File: src/rtl/cdb_arbiter.sv
// Common data bus arbiter: five single-entry holding slots feed one registered
// broadcast port, chosen round-robin. A word waits at least one edge in its slot
// before it can be broadcast. A slot that is granted can take a new word on the
// same edge, so one requester can stream with no gaps.
module cdb_arbiter #(
   parameter int unsigned TAG_W  = 4,
   parameter int unsigned DATA_W = 8
) (
   input  logic                                clk,
   input  logic                                rst_n,
   input  logic [4:0]                          req_valid,
   input  logic [5*(TAG_W+DATA_W)-1:0]         req_bus,
   output logic [4:0]                          req_ready,
   input  logic                                flush,
   output logic                                cdb_valid,
   output logic [TAG_W+DATA_W-1:0]             cdb_bus,
   output logic [2:0]                          cdb_src
);

   localparam int unsigned W      = TAG_W + DATA_W;
   localparam int unsigned NumReq = 5;

   // Holding slots and their occupied flags
   logic [W-1:0]        slot_q [NumReq];
   logic [W-1:0]        slot_d [NumReq];
   logic [NumReq-1:0]   occ_q, occ_d;

   // Index of the last granted slot; the search starts one past it
   logic [2:0]          rr_ptr_q, rr_ptr_d;

   // Registered broadcast outputs
   logic                cdb_valid_q, cdb_valid_d;
   logic [W-1:0]        cdb_bus_q, cdb_bus_d;
   logic [2:0]          cdb_src_q, cdb_src_d;

   // Grant selection
   logic                gnt_vld;
   logic [2:0]          gnt_idx;
   logic [NumReq-1:0]   gnt_oh;
   logic [3:0]          cand;

   // Round-robin search over occupied slots, starting after rr_ptr and wrapping 4 -> 0
   always_comb begin
      gnt_vld = 1'b0;
      gnt_idx = 3'd0;
      cand    = 4'd0;
      for (int unsigned k = 1; k <= NumReq; k++) begin
         cand = {1'b0, rr_ptr_q} + 4'(k);
         if (cand >= 4'(NumReq)) begin
            cand = cand - 4'(NumReq);
         end
         if (!gnt_vld && occ_q[cand[2:0]]) begin
            gnt_vld = 1'b1;
            gnt_idx = cand[2:0];
         end
      end
   end

   // One-hot form of the grant, used by the ready path
   always_comb begin
      gnt_oh = '0;
      if (gnt_vld) begin
         gnt_oh[gnt_idx] = 1'b1;
      end
   end

   // A slot is ready when empty or being drained this cycle; flush blocks all capture
   always_comb begin
      if (flush) begin
         req_ready = '0;
      end else begin
         req_ready = ~occ_q | gnt_oh;
      end
   end

   // Next-state: flush wins; otherwise broadcast the grant, then capture new words
   always_comb begin
      occ_d       = occ_q;
      slot_d      = slot_q;
      rr_ptr_d    = rr_ptr_q;
      cdb_valid_d = 1'b0;
      cdb_bus_d   = cdb_bus_q;
      cdb_src_d   = cdb_src_q;

      if (flush) begin
         occ_d = '0;
      end else begin
         if (gnt_vld) begin
            cdb_valid_d    = 1'b1;
            cdb_bus_d      = slot_q[gnt_idx];
            cdb_src_d      = gnt_idx;
            rr_ptr_d       = gnt_idx;
            occ_d[gnt_idx] = 1'b0;
         end
         // Capture after the clear so a granted slot can reload on the same edge
         for (int unsigned i = 0; i < NumReq; i++) begin
            if (req_valid[i] && req_ready[i]) begin
               occ_d[i]  = 1'b1;
               slot_d[i] = req_bus[W*i +: W];
            end
         end
      end
   end

   // State registers; rr_ptr resets to 4 so A0 is first in line
   always_ff @(posedge clk or negedge rst_n) begin
      if (!rst_n) begin
         occ_q       <= '0;
         rr_ptr_q    <= 3'd4;
         cdb_valid_q <= 1'b0;
         cdb_bus_q   <= '0;
         cdb_src_q   <= 3'd0;
         for (int unsigned i = 0; i < NumReq; i++) begin
            slot_q[i] <= '0;
         end
      end else begin
         occ_q       <= occ_d;
         rr_ptr_q    <= rr_ptr_d;
         cdb_valid_q <= cdb_valid_d;
         cdb_bus_q   <= cdb_bus_d;
         cdb_src_q   <= cdb_src_d;
         for (int unsigned i = 0; i < NumReq; i++) begin
            slot_q[i] <= slot_d[i];
         end
      end
   end

   assign cdb_valid = cdb_valid_q;
   assign cdb_bus   = cdb_bus_q;
   assign cdb_src   = cdb_src_q;

endmodule

File: config.mk
export PLATFORM = ihp-sg13g2
export DESIGN_NAME = cdb_arbiter
export DESIGN_NICKNAME = d
export VERILOG_FILES = /design/src/rtl/cdb_arbiter.sv
export SDC_FILE = /design/constraint.sdc
export NUM_CORES = 1
export LEC_CHECK = 0
export ABC_AREA = 1
export ABC_CLOCK_PERIOD_IN_PS = 1800
export BUFFER_PORTS_ARGS = -buffer_cell sg13g2_buf_2
export CORE_MARGIN = 20
export CORE_UTILIZATION = 51
export CTS_CLUSTER_SIZE = 4
export DETAILED_ROUTE_END_ITERATION = 8
export GPL_TIMING_DRIVEN = 0
export PLACE_DENSITY = 0.79
export SYNTH_ARGS = -nofsm -noshare
export SYNTH_HDL_FRONTEND = slang
export SYNTH_SLANG_ARGS = --single-unit
File: constraint.sdc
create_clock -name clk -period 1.8 [get_ports clk]
set_input_delay 0.27 -clock clk [delete_from_list [all_inputs] [get_ports clk]]
set_output_delay 0.27 -clock clk [all_outputs]
set_load 0.01 [all_outputs]
==> out/metrics.csv, run 1 <==
stage,metric,value,unit
synthesis,syn_area_per_cell,13.6,um2
routing,vias,5568,
routing,drtAntennaViolNets,0,
global_routing,grt_overflow_total,0,
worst_hold_path,hold_start,req_bus[47],
floorplanning,nWellTaps,0,
setup_path,cpLargestDelayFamily,simple AND/OR/NAND/NOR gates,
timing,max_freq,397,MHz
timing,finalHoldViolCount,0,
setup_path,cp_slowest_cell,dfrbpq_2,
global_routing,antenna_found_initial,0,
synthesis,synth_cell_types,25,
synthesis,netlist_instances,618,
place,dp_hpwl,15300,um
floorplanning,rows,33,
timing,maxSlewViolCount,0,
finish,area_delta_synth_final,44.2,%
synthesis,ys.flop_type,dfrbpq_1,
place,io_buffers,88,
setup_path,path_class,flip-flop to flip-flop,
timing,worstMarginPinSlew,0.283,ns
synthesis,yosys-top-cells-count,"179 x nand2_1, 82 x dfrbpq_1, 70 x inv_1",
synthesis,synth_top_area_share,47.8,%
setup_path,rr_endpoint,cdb_bus[7],
run_status,status,finished with violations,
synthesis,synth_largest_area_cell,dfrbpq_1,
run,maxCapViolations,0,
clock_tree,hold_buffers,0,
setup_path,critPathArrivalTime,2.74,ns
global_routing,grt_pass1_vias,5075,
routing,drc,0,
synthesis,yosys-top-cells-area,"dfrbpq_1 48%, nand2_1 15%, a21oi_1 4.7%",
synthesis,ys_ff_latch,82,
floorplanning,dieArea,28400,um2
run_status,violations,"max-fanout violations, negative setup slack",
floorplanning,dieWidth,168,um
clock_tree,clock-sinks,82,
setup_path,slowest_delay,0.21,ns
setup_path,worstPathRequired,2.02,ns
synthesis,netlist_area,8410,um2
timing,drv_fanout,1,
timing,setup_viol,87,
routing,first_pass_iters,5,
synthesis,synth_seq_area_share,47.8,%
routing,vias_per_cell,6.42,
timing,setup_tns,-45.93,ns
clock_tree,tritoncts,built,
clock_tree,numCtsBuffers,17,
routing,drt_iter0_drc,504,
worst_hold_path,worst_hold_path.endpoint,slot_q[23],
clock_tree,cts_max_level,4,
floorplanning,die_y,168,um
setup_path,r2r-start,rr_ptr_q[0],
timing,period_needed,2.52,ns
finish,diodes,0,
routing,wl_per_cell,30.4,um
clock_tree,cts_buffer_depth,2,
clock_tree,clock-root-buffer,buf_4,
global_routing,track_usage,10.9,%
routing,routed_wirelength,26300,um
worst_hold_path,hp-class,primary input to flip-flop,
setup_path,r2r.worst_path.cells,23,
setup_path,path_max_fanout,8,
place,place_ws,-0.983,ns
clock_tree,clkTransAtPathRegs,0.04,ns
setup_path,cp-start-kind,flip-flop,
synthesis,synth_most_common_cell,nand2_1,
global_routing,grt_pass1_wl,35000,um
finish,nNetsFinal,923,
timing,fin_crit_sh,140,%
floorplanning,pin_count,89,
synthesis,ys_warn_count,1,
finish,drive_gt1_share,37.1,%
place,gp_congestion,0.511,
clock_tree,clk_latency,0.34,ns
timing,skew,0.00649,ns
global_routing,grt_max_degree,17,
floorplanning,core_area,16000,um2
timing,setup_ws,-0.719,ns
floorplanning,start_util,52.6,%
timing,max_slew_margin,88.7,%
worst_hold_path,hold_path_depth,3,
synthesis,syn_nets,686,
setup_path,r2r_setup_slack,-0.72,ns
setup_path,cp_num_buf_inv,8,
timing,rsz0062_at_grt,true,
timing,timing.hold.ws,0.0985,ns
setup_path,end_kind,flip-flop,
setup_path,crit_chain,buf_8 > buf_16 > buf_2 > nand2_1 > nand3_1 > nand2_1 > nand2_2 > nand2_2 > a21oi_2 > nand2_2 > nor3_2 > buf_2 > nand3_1 > nand2_2 > buf_1 > buf_2 > buf_2 > buf_8 > nand2b_1 > nand3_1 > nand3_1 > nand2_1 > nand2_1,
[metrics by stage]
step | utilization [%] | std cells | cell area, um2
global route | 75.9 | 867 | 12100
floorplan | - | 618 | 8410
finish | 75.9 | 867 | 12100
CTS | 71.4 | 849 | 11400
global placement | 57.6 | 706 | 9210
detailed placement | 59.4 | 746 | 9500
[layout make-up]
| type | count | area [um2] |
|---|---|---|
| Buffer | 31 | 483 |
| Clock buffer | 17 | 392 |
| Timing Repair Buffer | 222 | 2680 |
| Sequential cell | 82 | 4020 |
| Multi-Input combinational cell | 429 | 4050 |
| Clock inverter | 14 | 76.2 |
| Fill cell | 612 | 3860 |
| Inverter | 72 | 428 |
[state kept, by name, indices dropped and copies added (netlist names)]
| name | cells |
|---|---|
| cdb_bus | 12 |
| cdb_src | 1 |
| cdb_valid | 1 |
| occ_q | 5 |
| rr_ptr_q | 3 |
| slot_q | 60 |
[routing by layer]
layer / track usage (%) / wire [um] / up-vias
Metal1: - / - / 2514
Metal2: 30.0 / 12800 / 2588
Metal3: 14.8 / 9720 / 464
Metal4: 0.967 / 3760 / 2
Metal5: 0 / 12 / -
[tightest hold or removal path, cell delays in order]
cell and delay, ns:
buf_2 0.06, inv_1 0.03, o21ai_1 0.05
[placed cells by master (no fill, tap or decap)]
cell type / count
a22oi_1: 1
nor2b_2: 3
dfrbpq_1: 80
nand4_1: 27
buf_4: 9
nor2_2: 20
buf_16: 14
nor2b_1: 19
nor3_2: 3
o21ai_1: 27
dfrbpq_2: 2
nand2b_1: 14
buf_8: 48
nand3_1: 44
a21oi_2: 22
inv_8: 2
xor2_1: 1
a21oi_1: 25
nor3_1: 2
inv_4: 2
xnor2_1: 2
nand2_1: 111
nand2_2: 81
inv_1: 82
buf_1: 83
nor2_1: 26
buf_2: 116
a21o_1: 1
[worst max-delay path by stage]
stage | start | cells past startpoint | endpoint | slack [ns]
after floorplan | rr_ptr_q[0] | 16 | slot_q[10] | 0.005
after global placement | rr_ptr_q[0] | 18 | cdb_bus[10] | -0.27
after detailed placement | rr_ptr_q[0] | 22 | slot_q[52] | -0.98
after CTS | rr_ptr_q[0] | 20 | req_ready[1] | -0.49
after global routing | rr_ptr_q[0] | 23 | cdb_bus[7] | -0.85
final | rr_ptr_q[0] | 23 | cdb_bus[7] | -0.72
[cell families after synthesis]
logic type                Yosys count  synth area share, %
and+or+nand+nor                   350                 34.1
buffers and inverters             107                 9.17
xor gates and xnor gates            3                0.518
AOI/OAI and AO/OA                  76                 8.46
DFF                                82                 47.8
[what timing repair did]
item | in CTS | in global routing
resized for setup | 160 | 103
pin swaps | 42 | 42
endpoints found under the setup margin | 87 | 87
setup buffers | 103 | 26
endpoints found under the hold margin | 0 | 0
Power of run 1 is not shown: default switching activity piles up to over one toggle a cycle in this logic, so the estimate is an artifact.
==> run 2, diff against run 1 <==
- REMOVE_ABC_BUFFERS: unset -> 1
==> out/metrics.csv, run 2 (same netlist as run 1, synthesis figures left out) <==
stage,metric,value,unit,change
timing,maxSlewViolCount,0,,unchanged
setup_path,r2r.worst_path.cells,20,,-13%
timing,worstMarginPinSlew,0.261,ns,-0.0217 ns
global_routing,grt_max_degree,17,,unchanged
setup_path,path_class,flip-flop to output port,,
place,dp_hpwl,14900,um,-2.6%
run_status,status,finished with violations,,
timing,max_freq,416,MHz,+4.7%
finish,diodes,0,,unchanged
routing,top_layer,Metal4,,
run_status,violations,"max-fanout violations, negative setup slack",,
global_routing,grt_pass1_vias,4915,,-3.2%
floorplanning,pin_count,89,,unchanged
finish,drive_gt1_share,33.7,%,-3.5 points
floorplanning,die_y,168,um,unchanged
routing,drtAntennaViolNets,0,,unchanged
clock_tree,tritoncts,built,,
setup_path,r2r-start,rr_ptr_q[0],,
routing,vias,5260,,-5.5%
timing,skew,0.00566,ns,-0.000834 ns
clock_tree,clock-sinks,82,,unchanged
routing,wl_metal4,2320,um,-38%
timing,setup_ws,-0.606,ns,+0.113 ns
worst_hold_path,hp-class,primary input to flip-flop,,
timing,setup_tns,-34.94,ns,+10.99 ns
timing,period_needed,2.41,ns,-0.113 ns
worst_hold_path,hold_start,req_bus[57],,
floorplanning,core_area,16000,um2,unchanged
timing,finalHoldViolCount,0,,unchanged
routing,wl_per_cell,27.8,um,-8.4%
setup_path,cp_num_buf_inv,5,,-3
finish,regMostFlops,slot_q,,
routing,routed_wirelength,23700,um,-10%
global_routing,grt_overflow_total,0,,unchanged
clock_tree,clkTransAtPathRegs,0.04,ns,about the same
finish,layout_common_cells,"140 x nand2_1, 114 x buf_2, 80 x dfrbpq_1",,
setup_path,r2r_setup_slack,-0.57,ns,+0.15 ns
finish,nNetsFinal,908,,-1.6%
setup_path,critPathArrivalTime,2.14,ns,-0.60 ns
worst_hold_path,worst_hold_path.endpoint,slot_q[9],,
place,gp_congestion,0.525,,+2.6%
place,io_buffers,88,,unchanged
timing,fin_crit_sh,134,%,-6.3 points
finish,area_delta_synth_final,37.9,%,
clock_tree,clk_latency,0.34,ns,about the same
run,maxCapViolations,0,,unchanged
routing,vias_per_cell,6.17,,-3.9%
setup_path,cp_slowest_cell,dfrbpq_2,,
floorplanning,rows,33,,unchanged
routing,dr_wl_metal3,9030,um,-7.1%
routing,drc,0,,unchanged
finish,largest_reg_flops,60,,unchanged
setup_path,crit_chain,buf_8 > buf_2 > nor2_1 > o21ai_1 > nand3_1 > nand3_1 > nand2_2 > nor3_2 > buf_1 > nand3_1 > nand2_2 > nand2_2 > buf_8 > a21oi_2 > buf_2,,
setup_path,path_max_fanout,5,,-3
setup_path,cp-start-kind,flip-flop,,
timing,max_slew_margin,89.6,%,+0.86 points
worst_hold_path,hold_path_depth,3,,unchanged
routing,wl_metal2,12400,um,-3.7%
global_routing,track_usage,10.5,%,-0.46 points
timing,setup_viol,86,,-1.1%
timing,timing.hold.ws,0.102,ns,+0.00376 ns
clock_tree,numCtsBuffers,17,,unchanged
setup_path,end_kind,output port,,
finish,layout_commonest_cell,nand2_1,,
setup_path,worstPathRequired,1.53,ns,-0.49 ns
clock_tree,cts_max_level,4,,unchanged
timing,drv_fanout,1,,unchanged
routing,drt_iter0_drc,479,,-5.0%
setup_path,startpoint,rr_ptr_q[0],,
finish,n_fill_cell,651,,+6.4%
setup_path,cpLargestDelayFamily,simple AND/OR/NAND/NOR gates,,
floorplanning,nWellTaps,0,,unchanged
clock_tree,clock-root-buffer,buf_4,,
global_routing,antenna_found_initial,0,,unchanged
setup_path,rr_endpoint,slot_q[18],,
floorplanning,dieArea,28400,um2,unchanged
clock_tree,hold_buffers,0,,unchanged
floorplanning,dieWidth,168,um,unchanged
timing,rsz0062_at_grt,true,,
routing,first_pass_iters,5,,unchanged
global_routing,grt_pass1_wl,33600,um,-4.1%
setup_path,slowest_delay,0.21,ns,about the same
floorplanning,start_util,52.6,%,unchanged
clock_tree,cts_buffer_depth,2,,unchanged
-- run 2: cell types whose count changed in the layout (fill, tap and decap cells not counted), sizes merged --
cell and delta:
buf -15
-- run 2: layout make-up --
type | instances | area [um2] | share of cell area, %
Clock buffer | 17 | 392 | 3.38
Multi-Input combinational cell | 429 | 3940 | 33.9
Sequential cell | 82 | 4020 | 34.7
Inverter | 72 | 430 | 3.71
Clock inverter | 14 | 76.2 | 0.657
Timing Repair Buffer | 238 | 2750 | 23.7
-- run 2: metrics by stage --
step / instance area [um2] / utilization [%] / instances / setup WS [ns]
detailed placement: 9300 / 58.2 / 735 / -1.02
floorplan: 8040 / - / 583 / -0.508
global placement: 8830 / 55.3 / 671 / -1.22
CTS: 11000 / 69.0 / 836 / -0.486
finish: 11600 / 72.6 / 852 / -0.606
global route: 11600 / 72.6 / 852 / -0.733
-- run 2: what timing repair did --
| item | in CTS | in global routing |
|---|---|---|
| gates resized for setup | 140 | 92 |
| pin swaps | 35 | 42 |
| setup buffers | 91 | 26 |
| setup endpoints to repair | 86 | 87 |
-- run 2: worst max path at each step --
stage / to / slack [ns] / cells past startpoint
global route: req_ready[2] / -0.73 / 15
CTS: req_ready[0] / -0.49 / 17
floorplan: slot_q[48] / -0.51 / 16
global placement: slot_q[53] / -1.22 / 16
detailed placement: slot_q[18] / -1.02 / 17
finish: req_ready[3] / -0.61 / 15
-- run 2: routing by layer --
metal   track usage, %  up-vias
Metal1               -     2478
Metal2            28.6     2437
Metal3            14.7      345
Metal4           0.484        0
Metal5               0        -
-- run 2: worst reg2reg max path, delay by kind of cell, from the launching register on --
family | cells | stage delay, ns
and+or+nand+nor | 9 | 0.92
DFF | 1 | 0.21
buffers and inverters | 8 | 0.75
AOI/OAI and AO/OA | 3 | 0.36
Power of run 2 is left out for the same reason.
==> run 3, diff against run 2 <==
- CORE_UTILIZATION: 51 -> 38
- PLACE_DENSITY: 0.79 -> 0.62
==> out/metrics.csv, run 3 (same netlist as run 1, synthesis figures left out) <==
stage,metric,value,unit,change
setup_path,cp_slowest_cell,dfrbpq_2,,
place,dp_hpwl,15800,um,+6.2%
finish,multiInputGateArea,4060,um2,+3.1%
setup_path,crit_chain,buf_8 > buf_8 > xor2_1 > buf_2 > nand2_1 > nand2_2 > nand2_2 > nand2_2 > a21oi_2 > buf_2 > buf_1 > nand3_1 > nand2_1 > nor2_1 > nand2_1 > nor2_2 > buf_8 > nand2_2 > a21oi_2 > buf_2,,
routing,first_pass_iters,4,,-1
global_routing,grt_max_degree,17,,unchanged
clock_tree,clk_latency,0.30,ns,-0.04 ns
routing,dr_wl_metal3,9060,um,+0.37%
finish,largest_reg_flops,60,,unchanged
finish,nNetsFinal,906,,-0.22%
global_routing,track_usage,8.06,%,-2.4 points
routing,vias_per_cell,5.74,,-7.1%
timing,max_freq,412,MHz,-0.95%
clock_tree,cts_max_level,4,,unchanged
clock_tree,clock-sinks,82,,unchanged
floorplanning,die_y,189,um,+12%
floorplanning,rows,38,,+15%
finish,area_delta_synth_final,46.5,%,
routing,routed_wirelength,22300,um,-6.1%
routing,drc,0,,unchanged
floorplanning,start_util,39.5,%,-13 points
routing,drt_iter0_drc,349,,-27%
timing,skew,0.00616,ns,+0.000501 ns
setup_path,r2r.worst_path.cells,25,,+25%
routing,wl_metal2,12000,um,-2.9%
finish,drive_gt1_share,37.2,%,+3.5 points
global_routing,antenna_found_initial,0,,unchanged
worst_hold_path,hold_path_depth,3,,unchanged
setup_path,end_kind,output port,,
setup_path,cpLargestDelayFamily,simple AND/OR/NAND/NOR gates,,
routing,wl_per_cell,26.2,um,-5.9%
setup_path,r2r-start,rr_ptr_q[0],,
global_routing,grt_pass1_vias,4871,,-0.90%
clock_tree,clkTransAtPathRegs,0.03,ns,about the same
finish,layout_commonest_cell,nand2_1,,
setup_path,rr_endpoint,slot_q[31],,
setup_path,crit_top_cell,nand2_2,,
timing,setup_viol,85,,-1.2%
place,place_ws,-1.08,ns,-0.0646 ns
timing,fin_crit_sh,135,%,+1.3 points
place,post_dp_cell_area,9310,um2,about the same
floorplanning,dieArea,35600,um2,+26%
timing,drv_fanout,1,,unchanged
global_routing,grt_pass1_wl,32900,um,-1.9%
finish,seq_area,4020,um2,unchanged
finish,n_fill_cell,1144,,+76%
setup_path,path_class,flip-flop to output port,,
setup_path,slowest_delay,0.21,ns,about the same
routing,drtAntennaViolNets,0,,unchanged
floorplanning,nWellTaps,0,,unchanged
floorplanning,core_area,21300,um2,+33%
worst_hold_path,hold_start,req_valid[3],,
run_status,status,finished with violations,,
place,gp_congestion,0.527,,+0.36%
place,io_buffers,88,,unchanged
clock_tree,clock-root-buffer,buf_8,,
run,maxCapViolations,0,,unchanged
global_routing,grt_overflow_total,0,,unchanged
clock_tree,numCtsBuffers,17,,unchanged
timing,max_slew_margin,88.9,%,-0.73 points
finish,diodes,0,,unchanged
run_status,violations,"max-fanout violations, negative setup slack",,
setup_path,r2r_setup_slack,-0.58,ns,about the same
setup_path,cp-start-kind,flip-flop,,
finish,design_area,12300,um2,+6.2%
routing,vias,4875,,-7.3%
setup_path,critPathArrivalTime,2.16,ns,+0.02 ns
clock_tree,cts_buffer_depth,2,,unchanged
clock_tree,tritoncts,built,,
worst_hold_path,hp-class,primary input to flip-flop,,
timing,finalHoldViolCount,0,,unchanged
timing,rsz0062_at_grt,true,,
floorplanning,pin_count,89,,unchanged
timing,setup_tns,-39.21,ns,-4.27 ns
routing,wl_metal4,1160,um,-50%
finish,regMostFlops,slot_q,,
setup_path,cp_num_buf_inv,7,,+2
timing,setup_ws,-0.629,ns,-0.0231 ns
worst_hold_path,worst_hold_path.endpoint,occ_q[3],,
finish,layout_common_cells,"121 x nand2_1, 107 x buf_2, 80 x dfrbpq_1, 80 x buf_1, 78 x inv_1",,
timing,maxSlewViolCount,0,,unchanged
timing,period_needed,2.43,ns,+0.0231 ns
setup_path,worstPathRequired,1.53,ns,about the same
timing,worstMarginPinSlew,0.280,ns,+0.0182 ns
floorplanning,dieWidth,189,um,+12%
setup_path,path_max_fanout,5,,unchanged
run 3: worst register-to-register path, stage delays in order, from the launching register on:
cell and delay (ns):
dfrbpq_2 0.21, buf_8 0.08, buf_8 0.07, xor2_1 0.12, buf_2 0.12, nand2_1 0.07, nand2_2 0.04, nand2_2 0.06
nand2_2 0.07, a21oi_2 0.08, buf_2 0.10, buf_1 0.07, nand3_1 0.04, nand2_1 0.07, nor2_1 0.08, nand2_1 0.10
nor2_2 0.10, buf_8 0.09, nand2_2 0.07, a21oi_2 0.10, buf_2 0.11, nand2_2 0.06, buf_8 0.09, buf_16 0.08
buf_16 0.07, o21ai_1 0.08
run 3: how the worst max path moves through the flow:
stage | from | to | slack (ns) | depth (start not counted)
global placement | rr_ptr_q[1] | slot_q[58] | -1.29 | 15
global route | rr_ptr_q[0] | req_ready[2] | -0.75 | 20
floorplan | rr_ptr_q[0] | slot_q[48] | -0.51 | 16
detailed placement | rr_ptr_q[2] | slot_q[10] | -1.08 | 18
CTS | rr_ptr_q[0] | req_ready[2] | -0.46 | 20
finish | rr_ptr_q[0] | req_ready[2] | -0.63 | 20
run 3: final cells by class:
type,instances,share of cell area (%)
clock buffer,17,6.08
clock inverter,14,0.618
inverter,72,3.62
multi-input combinational,429,32.9
sequential,82,32.6
timing repair buffer,236,24.1
run 3: what timing repair did:
| action | in CTS | in global routing |
|---|---|---|
| setup buffers | 78 | 26 |
| setup endpoints to repair | 86 | 86 |
| hold buffers | 0 | 0 |
| pin swaps | 35 | 45 |
| gates resized for setup | 123 | 141 |
run 3: per-stage QoR:
| step | utilization (%) | instances | hold WS, ns |
|---|---|---|---|
| floorplan | - | 583 | 0.264 |
| global placement | 41.5 | 671 | 0.277 |
| detailed placement | 43.7 | 736 | 0.278 |
| CTS | 53.2 | 838 | 0.120 |
| global route | 57.9 | 850 | 0.115 |
| finish | 57.9 | 850 | 0.141 |
run 3: per-layer routing:
| metal | up-vias | global-route usage [%] | part of all wire (%) |
|---|---|---|---|
| Metal5 | - | 0 | 0.11 |
| Metal4 | 2 | 0 | 5.2 |
| Metal3 | 191 | 12.2 | 41 |
| Metal2 | 2200 | 21.1 | 54 |
| Metal1 | 2482 | - | - |
Power of run 3 is left out for the same reason.
